### src/rtl/ula_pkg.sv
// Shared definitions for the 4-bit ALU and its nibble sequencer.
package ula_pkg;

  localparam int SLICE_W = 4;

  localparam logic [2:0] OP_AND  = 3'b000;
  localparam logic [2:0] OP_OR   = 3'b001;
  localparam logic [2:0] OP_NOT  = 3'b010;
  localparam logic [2:0] OP_NAND = 3'b011;
  localparam logic [2:0] OP_ADD  = 3'b100;
  localparam logic [2:0] OP_SUB  = 3'b101;

  typedef enum logic [1:0] {
    ST_IDLE = 2'd0,
    ST_RUN  = 2'd1,
    ST_DONE = 2'd2
  } state_t;

  // ADD and SUB both use the ALU adder and chain carry between slices.
  function automatic logic is_arith(input logic [2:0] op);
    return (op == OP_ADD) || (op == OP_SUB);
  endfunction

  // 11x opcodes produce a zero result without using the ALU.
  function automatic logic is_zero_op(input logic [2:0] op);
    return op[2:1] == 2'b11;
  endfunction

endpackage

### src/rtl/ula_sequenciador_nibble.sv
// Operand sequencer: splits one wide command into 4-bit slices for the
// external combinational ALU, chains the carry, and reassembles the result.
module ula_sequenciador_nibble
  import ula_pkg::*;
#(
  parameter  int NIBBLES = 4,
  localparam int W       = SLICE_W * NIBBLES
) (
  input  logic               clk,
  input  logic               rst_n,
  input  logic               in_valid,
  output logic               in_ready,
  input  logic [W-1:0]       in_a,
  input  logic [W-1:0]       in_b,
  input  logic [2:0]         in_op,
  input  logic               in_cin,
  output logic [SLICE_W-1:0] ula_a,
  output logic [SLICE_W-1:0] ula_b,
  output logic [2:0]         ula_seletor,
  output logic               ula_carry_in,
  input  logic [SLICE_W-1:0] ula_resultado,
  input  logic               ula_carry_out,
  output logic               out_valid,
  input  logic               out_ready,
  output logic [W-1:0]       out_result,
  output logic               out_carry,
  output logic               out_zero
);

  localparam int IDX_W = (NIBBLES > 1) ? $clog2(NIBBLES) : 1;

  state_t             state_q, state_d;
  logic [W-1:0]       a_q, b_q, acc_q, acc_next, result_q;
  logic [2:0]         op_q;
  logic               carry_q, out_carry_q, out_zero_q;
  logic [IDX_W-1:0]   idx_q;
  logic [SLICE_W-1:0] slice_a, slice_b, slice_res;
  logic               last_slice;

  assign last_slice = (idx_q == IDX_W'(NIBBLES - 1));
  assign slice_res  = is_zero_op(op_q) ? '0 : ula_resultado;

  assign in_ready   = (state_q == ST_IDLE);
  assign out_valid  = (state_q == ST_DONE);
  assign out_result = result_q;
  assign out_carry  = out_carry_q;
  assign out_zero   = out_zero_q;

  // Select the operand slices addressed by the current index.
  always_comb begin
    // NOTE: every always_comb output gets a default first so no path leaves it unassigned and infers a latch.
    slice_a = '0;
    slice_b = '0;
    for (int i = 0; i < NIBBLES; i++) begin
      if (idx_q == IDX_W'(i)) begin
        slice_a = a_q[i*SLICE_W +: SLICE_W];
        slice_b = b_q[i*SLICE_W +: SLICE_W];
      end
    end
  end

  // Merge the current ALU slice into the accumulated result.
  always_comb begin
    acc_next = acc_q;
    for (int i = 0; i < NIBBLES; i++) begin
      if (idx_q == IDX_W'(i)) acc_next[i*SLICE_W +: SLICE_W] = slice_res;
    end
  end

  // Drive the ALU only while running; SUB is A + ~B + 1 on the adder.
  always_comb begin
    ula_a        = '0;
    ula_b        = '0;
    ula_seletor  = '0;
    ula_carry_in = 1'b0;
    if (state_q == ST_RUN) begin
      unique case (op_q)
        OP_ADD: begin
          ula_a = slice_a; ula_b = slice_b;  ula_seletor = OP_ADD; ula_carry_in = carry_q;
        end
        OP_SUB: begin
          ula_a = slice_a; ula_b = ~slice_b; ula_seletor = OP_ADD; ula_carry_in = carry_q;
        end
        OP_AND, OP_OR, OP_NOT, OP_NAND: begin
          ula_a = slice_a; ula_b = slice_b;  ula_seletor = op_q;
        end
        default: ;
      endcase
    end
  end

  // Next-state logic: IDLE -> RUN -> DONE -> IDLE; in_valid ignored outside IDLE.
  always_comb begin
    state_d = state_q;
    unique case (state_q)
      ST_IDLE: if (in_valid)   state_d = ST_RUN;
      ST_RUN:  if (last_slice) state_d = ST_DONE;
      ST_DONE: if (out_ready)  state_d = ST_IDLE;
      default: state_d = ST_IDLE;
    endcase
  end

  // State register.
  always_ff @(posedge clk or negedge rst_n) begin
    // NOTE: sequential state uses non-blocking assignments so every flop samples pre-edge values.
    if (!rst_n) state_q <= ST_IDLE;
    else        state_q <= state_d;
  end

  // Datapath: latch command, step slices, publish the final result on entering DONE.
  always_ff @(posedge clk or negedge rst_n) begin
    // NOTE: the datapath is reset too, so an aborted command can never leak a partial result.
    if (!rst_n) begin
      a_q         <= '0;
      b_q         <= '0;
      op_q        <= '0;
      carry_q     <= 1'b0;
      idx_q       <= '0;
      acc_q       <= '0;
      result_q    <= '0;
      out_carry_q <= 1'b0;
      out_zero_q  <= 1'b0;
    end else begin
      unique case (state_q)
        ST_IDLE: if (in_valid) begin
          a_q     <= in_a;
          b_q     <= in_b;
          op_q    <= in_op;
          idx_q   <= '0;
          acc_q   <= '0;
          carry_q <= (in_op == OP_ADD) ? in_cin : (in_op == OP_SUB);
        end
        ST_RUN: begin
          acc_q <= acc_next;
          if (is_arith(op_q)) carry_q <= ula_carry_out;
          if (!last_slice) begin
            idx_q <= idx_q + IDX_W'(1);
          end else begin
            result_q    <= acc_next;
            out_carry_q <= is_arith(op_q) ? ula_carry_out : 1'b0;
            out_zero_q  <= (acc_next == '0);
          end
        end
        default: ;
      endcase
    end
  end

endmodule

### config.mk
export PLATFORM = ihp-sg13g2
export DESIGN_NAME = ula_sequenciador_nibble
export DESIGN_NICKNAME = d
export VERILOG_FILES = /design/src/rtl/ula_pkg.sv /design/src/rtl/ula_sequenciador_nibble.sv
export SDC_FILE = /design/constraint.sdc
export NUM_CORES = 1
export LEC_CHECK = 0
export BUFFER_PORTS_ARGS = -buffer_cell sg13g2_buf_2
export CAP_MARGIN = 15
export CORE_MARGIN = 24
export CORE_UTILIZATION = 55
export DETAILED_ROUTE_END_ITERATION = 8
export GPL_ROUTABILITY_DRIVEN = 0
export GPL_TIMING_DRIVEN = 0
export MAX_ROUTING_LAYER = Metal4
export PLACE_DENSITY_LB_ADDON = 0.2
export REMOVE_ABC_BUFFERS = 1
export SYNTH_ARGS = -nofsm -noshare
export SYNTH_HDL_FRONTEND = slang
export SYNTH_SLANG_ARGS = --single-unit
export TNS_END_PERCENT = 30
### constraint.sdc
create_clock -name clk -period 1.6 [get_ports clk]
set_input_delay 0 -clock clk [delete_from_list [all_inputs] [get_ports clk]]
set_output_delay 0 -clock clk [all_outputs]
set_load 0.05 [all_outputs]
==> flow_summary.toml, run 1 <==
[power]
p_sw_mw = 2.54
p_leak_nw = 243
p_int_mw = 5.64
clkPwrFrac_pct = 15.4
seqPwrFrac_pct = 47.3
power_density_nw_per_um2 = 1010
power_frac_comb_pct = 37.4
p_sw_share_pct = 31.0
ir_drop_mv = 12.8

[sta]
worst_slack_ns = 0.104
rsz0062_at_grt = "false"
drv_fanout = 1
min_period_over_period_pct = 93.5
tightest_slew_ns = 0.265
hold_violations = 0
timing.fmax_mhz = 668
maxSlewViolCount = 0
final.setup.tns_ns = 0
maxSlewHeadroom_pct = 89.4
finalSetupViolCount = 0
finalClockSkew_ns = 0.00455
fin_crit_ns = 1.50

[clocking]
ctsHtreeMaxLevel = 4
cts_buffer_depth = 2
cts_sinks = 72
path_clk_slew_ns = 0.03
post_cts.repair.setup_buffers = 0
clk_latency_ns = 0.33
cts_tree = "built"
root_buffer = "buf_4"
cts_buffers = 17

[route]
wirelength_metal2_um = 7390
routedWlPerCell_um = 30.4
wl_metal4_um = 645
drt.antenna.violating_nets = 0
routed_wl_um = 13800
dr.max_layer_used = "Metal4"
vias = 2816
drt-pass1-iter-count = 4
vias_per_cell = 6.22
drt_iter0_drc = 145
wl_metal3_um = 5720
drc_errors = 0

[final_layout]
design_area_um2 = 8080
antenna_cells = 0
nNetsFinal = 492
layout-drive-gt1-share_pct = 22.7
syn_to_final_growth_pct = 30.8

[global_route]
overflow = 0
grt_pass1_wl_um = 20800
grt_use_total_pct = 11.1
antenna_found_initial = 0
grt_pass1_vias = 2831
grt_max_degree = 17

[worst_setup_path]
crit_chain = "buf_2 -> buf_4 -> mux4_1 -> nand2b_1 -> a21oi_1 -> buf_2"
path_class = "reg2out"
start_kind = "register"
crit_required_ns = 1.60
cp_slowest_stage_delay_ns = 0.27
cp_slowest_cell = "mux4_1"
arrival_ns = 1.50
worstPathMaxFanout = 8
critical_path.endpoint_type = "primary output"
rrSetupSlack_ns = 0.12
crit_top_cell = "buf_2"

[synth]
netlist_area_um2 = 6180
syn_inst = 292
ys_top_cells_by_count = "dfrbpq_1, mux2_1, nand2_1"
synth_flop_cell = "dfrbpq_1"
synth_seq_area_share_pct = 57.1
yosys.area.top_type = "dfrbpq_1"
synth_top_area_share_pct = 57.1
ys_warn_count = 1
netlist_top_cells_area = "dfrbpq_1, mux2_1, mux4_1, o21ai_1, nand2_1"
synth.distinct_cells = 28
synth_seq_cells = 72
yosysMostFrequentCell = "dfrbpq_1"
syn_area_per_cell_um2 = 21.2

[floorplanning]
fp-row-count = 27
die-area_um2 = 23700
start_util_pct = 57.4
boundaryPins = 77
dieHeight_um = 154
core_region_area_um2 = 10800
die_x_um = 154
num_tap_cells = 0

[status]
status = "complete, but fails checks"
violations = "fanout limit"

[placement]
hpwlAfterDp_um = 9430
post-place-ws_ns = -0.0516
numPortBuffers = 76
dpl-instance-area_um2 = 6950

[min_path]
worstHoldPathType = "in2reg"

[job]
max-cap-violations = 0
-- kinds of logic (layout without fill, tap and decap cells) --
kind of cell	count (synthesis)	count (layout)	synth area share [%]
buffers and inverters	23	184	3.41
and+or+nand+nor	92	92	13.1
AOI/OAI and AO/OA	51	51	8.01
muxes	54	54	18.4
DFF	72	72	57.1
-- power groups by stage --
stage               clock [mW]  combinational (mW)  sequential (mW)
global placement             0                2.76             3.97
CTS                       1.27                3.03             3.86
floorplan                    0                1.86             4.13
finish                    1.26                3.06             3.87
global route              1.36                3.28             3.94
detailed placement           0                2.94             3.88
-- area by class of cell --
class | instances | area, um2
Clock inverter | 8 | 43.5
Timing Repair Buffer | 153 | 1640
Fill cell | 417 | 2690
Sequential cell | 72 | 3530
Multi-Input combinational cell | 197 | 2440
Clock buffer | 17 | 392
Inverter | 6 | 32.7
-- state kept, by name (all words and copies together), names as in the netlist --
signal / cells
acc_q: 14
out_carry: 1
state_q: 2
idx_q: 2
a_q: 16
out_zero: 1
out_result: 16
carry_q: 1
b_q: 16
op_q: 3
-- layout by cell type, fill, tap and decap left out --
cell type	count
o21ai_1	28
buf_1	30
dlygate4sd3_1	42
nand3b_1	1
buf_2	80
or3_1	2
buf_8	16
nor2_1	10
mux2_1	46
nor3_1	9
mux4_1	8
nand2_1	31
a22oi_1	12
nand3_1	5
dfrbpq_1	72
buf_4	2
and3_1	1
or2_1	4
a21oi_1	9
inv_1	14
nor4_2	1
and2_1	6
nand2b_2	2
nand2b_1	10
nor2b_2	1
nor4_1	3
nor2b_1	5
a221oi_1	2
and2_2	1
-- stage by stage --
stage	utilization (%)	total power, mW	hold slack, ns	std cells
floorplan	-	5.99	0.0970	275
global placement	62.1	6.72	0.189	351
detailed placement	64.5	6.82	0.193	386
CTS	75.0	8.16	0.0741	453
global route	75.0	8.57	0.0945	453
finish	75.0	8.19	0.0936	453
-- worst paths after layout --
kind	start	endpoint	depth (start not counted)
setup / recovery	idx_q[0]$_DFFE_PN0P_	ula_b[1]	6
hold / removal	in_valid	acc_q[8]$_DFFE_PN0P_	5
setup reg to reg	idx_q[1]$_DFFE_PN0P_	out_zero$_DFFE_PN0P_	8
hold reg to reg	out_carry$_DFFE_PN0P_	out_carry$_DFFE_PN0P_	2
max in group asynchronous	rst_n	out_result[3]$_DFFE_PN0P_	5
min in group asynchronous	rst_n	out_result[12]$_DFFE_PN0P_	3
-- critical path: cells and delay by family (launching register included) --
family	cells	cell delay (ns)
buffers and inverters	3	0.49
DFF	1	0.22
and+or+nand+nor	1	0.10
muxes	1	0.27
AOI/OAI and AO/OA	1	0.09
-- metal layers --
layer,global-route usage [%],vias to the layer above
Metal1,-,1422
Metal3,11.6,89
Metal4,0.211,0
Metal2,21.3,1305
Metal5,-,-
-- timing repair --
action,4_1_cts,5_1_grt
pin swaps,0,0
hold endpoints to repair,45,0
hold buffers,42,0
gates resized for setup,4,2
endpoints found under the setup margin,11,11
(Power assumes the default switching activity.)
==> run 2, diff against run 1 <==
CORE_UTILIZATION = 59   (was 55)
==> run 2 against run 1 <==
Compared with the run above: the flow still finishes with violations (fanout limit); global-route usage rose by 0.86 points; via count up 0.21%; combinational power about the same; fmax rose by 1.2%; non-clock buffer count increased by 1; worst hold slack worse by 0.073 ns; clock skew is 0.0032 ns higher; total power is 0.54% lower; final cell count up 0.22%; highest routed layer unchanged.
==> flow_summary.toml, run 2 (synthesis gave the netlist of run 1 again) <==
[placement]
numPortBuffers = 76
hpwlAfterDp_um = 9700

[worst_setup_path]
start_kind = "register"
arrival_ns = 1.48
worstPathMaxFanout = 8
path_class = "reg2out"
critical_path.endpoint_type = "primary output"
crit_required_ns = 1.60

[final_layout]
layout-drive-gt1-share_pct = 22.5
antenna_cells = 0
layout_commonest_cell = "buf_2"
final_cell_mix = "buf_2, dfrbpq_1, mux2_1"
ff_latch_area_um2 = 3530
multiInputGateArea_um2 = 2440
fill_cells = 352
nNetsFinal = 493
syn_to_final_growth_pct = 31.0

[power]
power_frac_comb_pct = 37.4
p_sw_share_pct = 30.6
p_int_mw = 5.65
p_leak_nw = 199
seqPwrFrac_pct = 47.4
p_sw_mw = 2.49
ir_drop_mv = 19.1
total_power_mw = 8.14
power_density_nw_per_um2 = 1010
clkPwrFrac_pct = 15.1

[sta]
drv_fanout = 1
maxSlewViolCount = 0
min_period_over_period_pct = 92.4
hold_violations = 0
fin_crit_ns = 1.48
maxSlewHeadroom_pct = 89.1
finalSetupViolCount = 0
rsz0062_at_grt = "false"
finalClockSkew_ns = 0.00772
final.setup.tns_ns = 0
timing.fmax_mhz = 676
tightest_slew_ns = 0.273

[clocking]
root_buffer = "buf_4"
cts_buffers = 17
cts_sinks = 72
ctsHtreeMaxLevel = 4
cts_tree = "built"
clk_latency_ns = 0.34
cts_buffer_depth = 2
path_clk_slew_ns = 0.03

[floorplanning]
core_region_area_um2 = 10000
fp-row-count = 26
boundaryPins = 77
start_util_pct = 61.5
num_tap_cells = 0
dieHeight_um = 150
die_x_um = 150
die-area_um2 = 22600

[route]
vias_per_cell = 6.22
routed_wl_um = 13500
drc_errors = 0
drt-pass1-iter-count = 4
vias = 2822
drt.antenna.violating_nets = 0
drt_iter0_drc = 252
routedWlPerCell_um = 29.8

[global_route]
grt_pass1_wl_um = 21000
overflow = 0
grt_use_total_pct = 11.9
grt_max_degree = 17
antenna_found_initial = 0
grt_pass1_vias = 2884

[min_path]
worstHoldPathType = "in2reg"

[status]
violations = "fanout limit"
status = "complete, but fails checks"

[job]
max-cap-violations = 0
## run 2: through the flow
step	cell area, um2	hold WS (ns)	setup slack, ns	std cells	utilization, %
after detailed placement	6950	0.193	0.136	386	69.1
after global placement	6690	0.188	-0.317	351	66.6
after floorplan	6000	0.0970	-0.406	275	-
final	8100	0.0205	0.122	454	80.6
after global routing	8100	0.0390	0.0376	454	80.6
after CTS	8080	0.00206	0.0221	453	80.4
## run 2: worst paths after layout
| path | startpoint | endpoint | slack [ns] | depth (start not counted) |
|---|---|---|---|---|
| worst max-delay path | idx_q[0]$_DFFE_PN0P_ | ula_b[0] | 0.12 | 6 |
| worst min-delay path | in_valid | state_q[0]$_DFFE_PN0P_ | 0.02 | 4 |
| worst max register to register | state_q[1]$_DFFE_PN0P_ | out_zero$_DFFE_PN0P_ | 0.20 | 7 |
| worst min register to register | out_carry$_DFFE_PN0P_ | out_carry$_DFFE_PN0P_ | 0.29 | 2 |
| max in group asynchronous | rst_n | op_q[2]$_DFFE_PN0P_ | 0.59 | 5 |
| min in group asynchronous | rst_n | out_result[10]$_DFFE_PN0P_ | 0.36 | 3 |
## run 2: layout make-up
| type | count | share of cell area (%) |
|---|---|---|
| multi-input cells | 197 | 30.2 |
| clock inverters | 8 | 0.538 |
| repair buffers | 154 | 20.5 |
| clock buffers | 17 | 4.84 |
| inverters | 6 | 0.403 |
| flip-flops and latches | 72 | 43.6 |
## run 2: power groups by stage
stage	sequential, mW	combinational, mW	clock (mW)
2_1_floorplan	4.13	1.86	0
3_3_place_gp	3.97	2.74	0
3_5_place_dp	3.89	2.94	0
4_1_cts	3.87	3.02	1.25
5_1_grt	3.94	3.27	1.33
6_report	3.86	3.05	1.23
## run 2: repair_timing
action,CTS,global route
gates resized for setup,2,3
endpoints found under the setup margin,3,3
setup buffers,0,0
hold buffers,42,1
endpoints found under the hold margin,45,2
## run 2: metal layers
layer	global-route usage, %	vias up	routed length [um]
Metal1	-	1432	-
Metal2	23.4	1279	7290
Metal3	11.8	111	5410
Metal4	0.659	0	827
Metal5	-	-	0
## run 2: worst max-delay path, stage by stage (launching register included)
cell	delay, ns
dfrbpq_1	0.20
buf_2	0.15
buf_4	0.17
mux4_1	0.26
nand2b_1	0.10
a21oi_1	0.09
buf_2	0.18
==> run 3, diff against run 2 <==
REMOVE_ABC_BUFFERS = default   (was 1)
==> run 3 against run 2 <==
Compared with the run above: critical path type unchanged; largest cell class unchanged; clock skew fell by 0.0019 ns; sequential share of layout area shrank 0.86 points; critical path depth up 2; register-to-register slack improved by 0.05 ns; sequential cell count stayed put; the run still ends with fanout limit unresolved; final cell count is 1.3% higher.
==> flow_summary.toml, run 3 (synthesis gave the netlist of run 1 again) <==
[floorplanning]
fp-row-count = 26
die_x_um = 150
start_util_pct = 61.5
dieHeight_um = 150
num_tap_cells = 0
boundaryPins = 77
core_region_area_um2 = 10000
die-area_um2 = 22600

[route]
drt.antenna.violating_nets = 0
vias = 2942
drt-pass1-iter-count = 4
routed_wl_um = 15100
vias_per_cell = 6.40
drc_errors = 0
routedWlPerCell_um = 32.9
drt_iter0_drc = 212

[job]
max-cap-violations = 0

[sta]
fin_crit_ns = 1.59
worst_slack_ns = 0.00735
min_period_over_period_pct = 99.5
maxSlewViolCount = 0
maxSlewHeadroom_pct = 88.6
final.setup.tns_ns = 0
hold_violations = 0
finalSetupViolCount = 0
finalClockSkew_ns = 0.00585
hold_slack_ns = 0.221
tightest_slew_ns = 0.286
timing.fmax_mhz = 628
rsz0062_at_grt = "true"
drv_fanout = 1

[clocking]
cts_buffer_depth = 2
path_clk_slew_ns = 0.04
post_cts.repair.setup_buffers = 0
cts_tree = "built"
cts_sinks = 72
ctsHtreeMaxLevel = 4
root_buffer = "buf_4"
clk_latency_ns = 0.34
cts_buffers = 17

[final_layout]
antenna_cells = 0
layout_commonest_cell = "buf_2"
stdcell_count = 460
syn_to_final_growth_pct = 33.6
nNetsFinal = 499
final_cell_mix = "buf_2, dfrbpq_1, mux2_1"
layout-drive-gt1-share_pct = 25.4
design_area_um2 = 8260

[worst_setup_path]
crit_top_cell = "buf_4"
cp_slowest_stage_delay_ns = 0.28
worstReg2RegEnd = "out_result[5]$_DFFE_PN0P_"
crit_required_ns = 1.60
rrSetupSlack_ns = 0.25
cp_slowest_cell = "mux4_1"
arrival_ns = 1.59
crit_family = "buffers and inverters"
start_kind = "register"
crit_chain = "buf_8 -> buf_4 -> buf_2 -> buf_4 -> mux4_1 -> nand2b_1 -> a21oi_1 -> buf_4"
reg2regPathDepth = 6
path_class = "reg2out"
critical_path.endpoint_type = "primary output"
timing.rr.start = "state_q[1]$_DFFE_PN0P_"
path_buf_inv = 5
worstPathMaxFanout = 8

[power]
p_sw_share_pct = 31.6
power_frac_comb_pct = 38.9
ir_drop_mv = 9.67
p_int_mw = 5.79
p_sw_mw = 2.68
seqPwrFrac_pct = 45.9
p_leak_nw = 194
clkPwrFrac_pct = 15.2
power_density_nw_per_um2 = 1020

[global_route]
antenna_found_initial = 0
grt_use_total_pct = 12.6
grt_pass1_wl_um = 22300
overflow = 0
grt_pass1_vias = 3095
grt_max_degree = 17

[min_path]
hp-start = "in_b[6]"
min_to = "b_q[6]$_DFFE_PN0P_"
worstHoldPathType = "in2reg"
holdPathStages = 3

[placement]
hpwlAfterDp_um = 9710
post-place-cells = 391
dpl-instance-area_um2 = 7040
post-place-ws_ns = 0.0795
numPortBuffers = 76

[status]
status = "complete, but fails checks"
violations = "fanout limit"

[synth]
syn-num-nets = 337
==> run 3: worst max-delay path by stage <==
| stage | from | depth (start not counted) | end |
|---|---|---|---|
| final | idx_q[0]$_DFFE_PN0P_ | 8 | ula_b[2] |
| after global routing | idx_q[0]$_DFFE_PN0P_ | 8 | ula_b[2] |
| after CTS | idx_q[0]$_DFFE_PN0P_ | 8 | ula_b[2] |
| after detailed placement | idx_q[0]$_DFFE_PN0P_ | 8 | ula_b[2] |
| after global placement | state_q[1]$_DFFE_PN0P_ | 6 | out_zero$_DFFE_PN0P_ |
| after floorplan | state_q[1]$_DFFE_PN0P_ | 5 | op_q[1]$_DFFE_PN0P_ |
==> run 3: per-stage QoR <==
step,power [mW],utilization (%)
3_3_place_gp,6.76,68.4
4_1_cts,8.24,81.7
2_1_floorplan,6.05,-
3_5_place_dp,6.90,70.0
6_report,8.47,82.2
5_1_grt,8.82,82.2
==> run 3: what timing repair did <==
item                                    in CTS  in global routing
pin swaps                                    0                  0
hold endpoints to repair                    47                  0
hold buffers                                44                  0
endpoints found under the setup margin       7                  4
gates resized for setup                      5                  9
==> run 3: tightest hold or removal path, delay by kind of cell <==
kind | cells | cell delay, ns
multiplexers | 1 | 0.08
buffers and inverters | 2 | 0.41
==> run 3: cell type report <==
cell class	instances	area (um2)
Inverter	6	32.7
Multi-Input combinational cell	197	2450
Sequential cell	72	3530
Timing Repair Buffer	143	1630
Clock buffer	17	392
Clock inverter	8	43.5
Fill cell	336	1790
Buffer	17	178
==> run 3: metal layers <==
layer	track usage [%]	vias up	wire length, um
Metal1	-	1438	-
Metal2	23.9	1380	8320
Metal3	13.3	124	6060
Metal4	0.494	0	753
Metal5	-	-	0
==> run 3: power groups by stage <==
| stage | Combinational, mW | Sequential [mW] | Clock (mW) |
|---|---|---|---|
| floorplan | 2.00 | 4.05 | 0 |
| global placement | 2.89 | 3.86 | 0 |
| detailed placement | 3.01 | 3.89 | 0 |
| CTS | 3.10 | 3.87 | 1.27 |
| global route | 3.50 | 3.96 | 1.37 |
| finish | 3.29 | 3.89 | 1.29 |
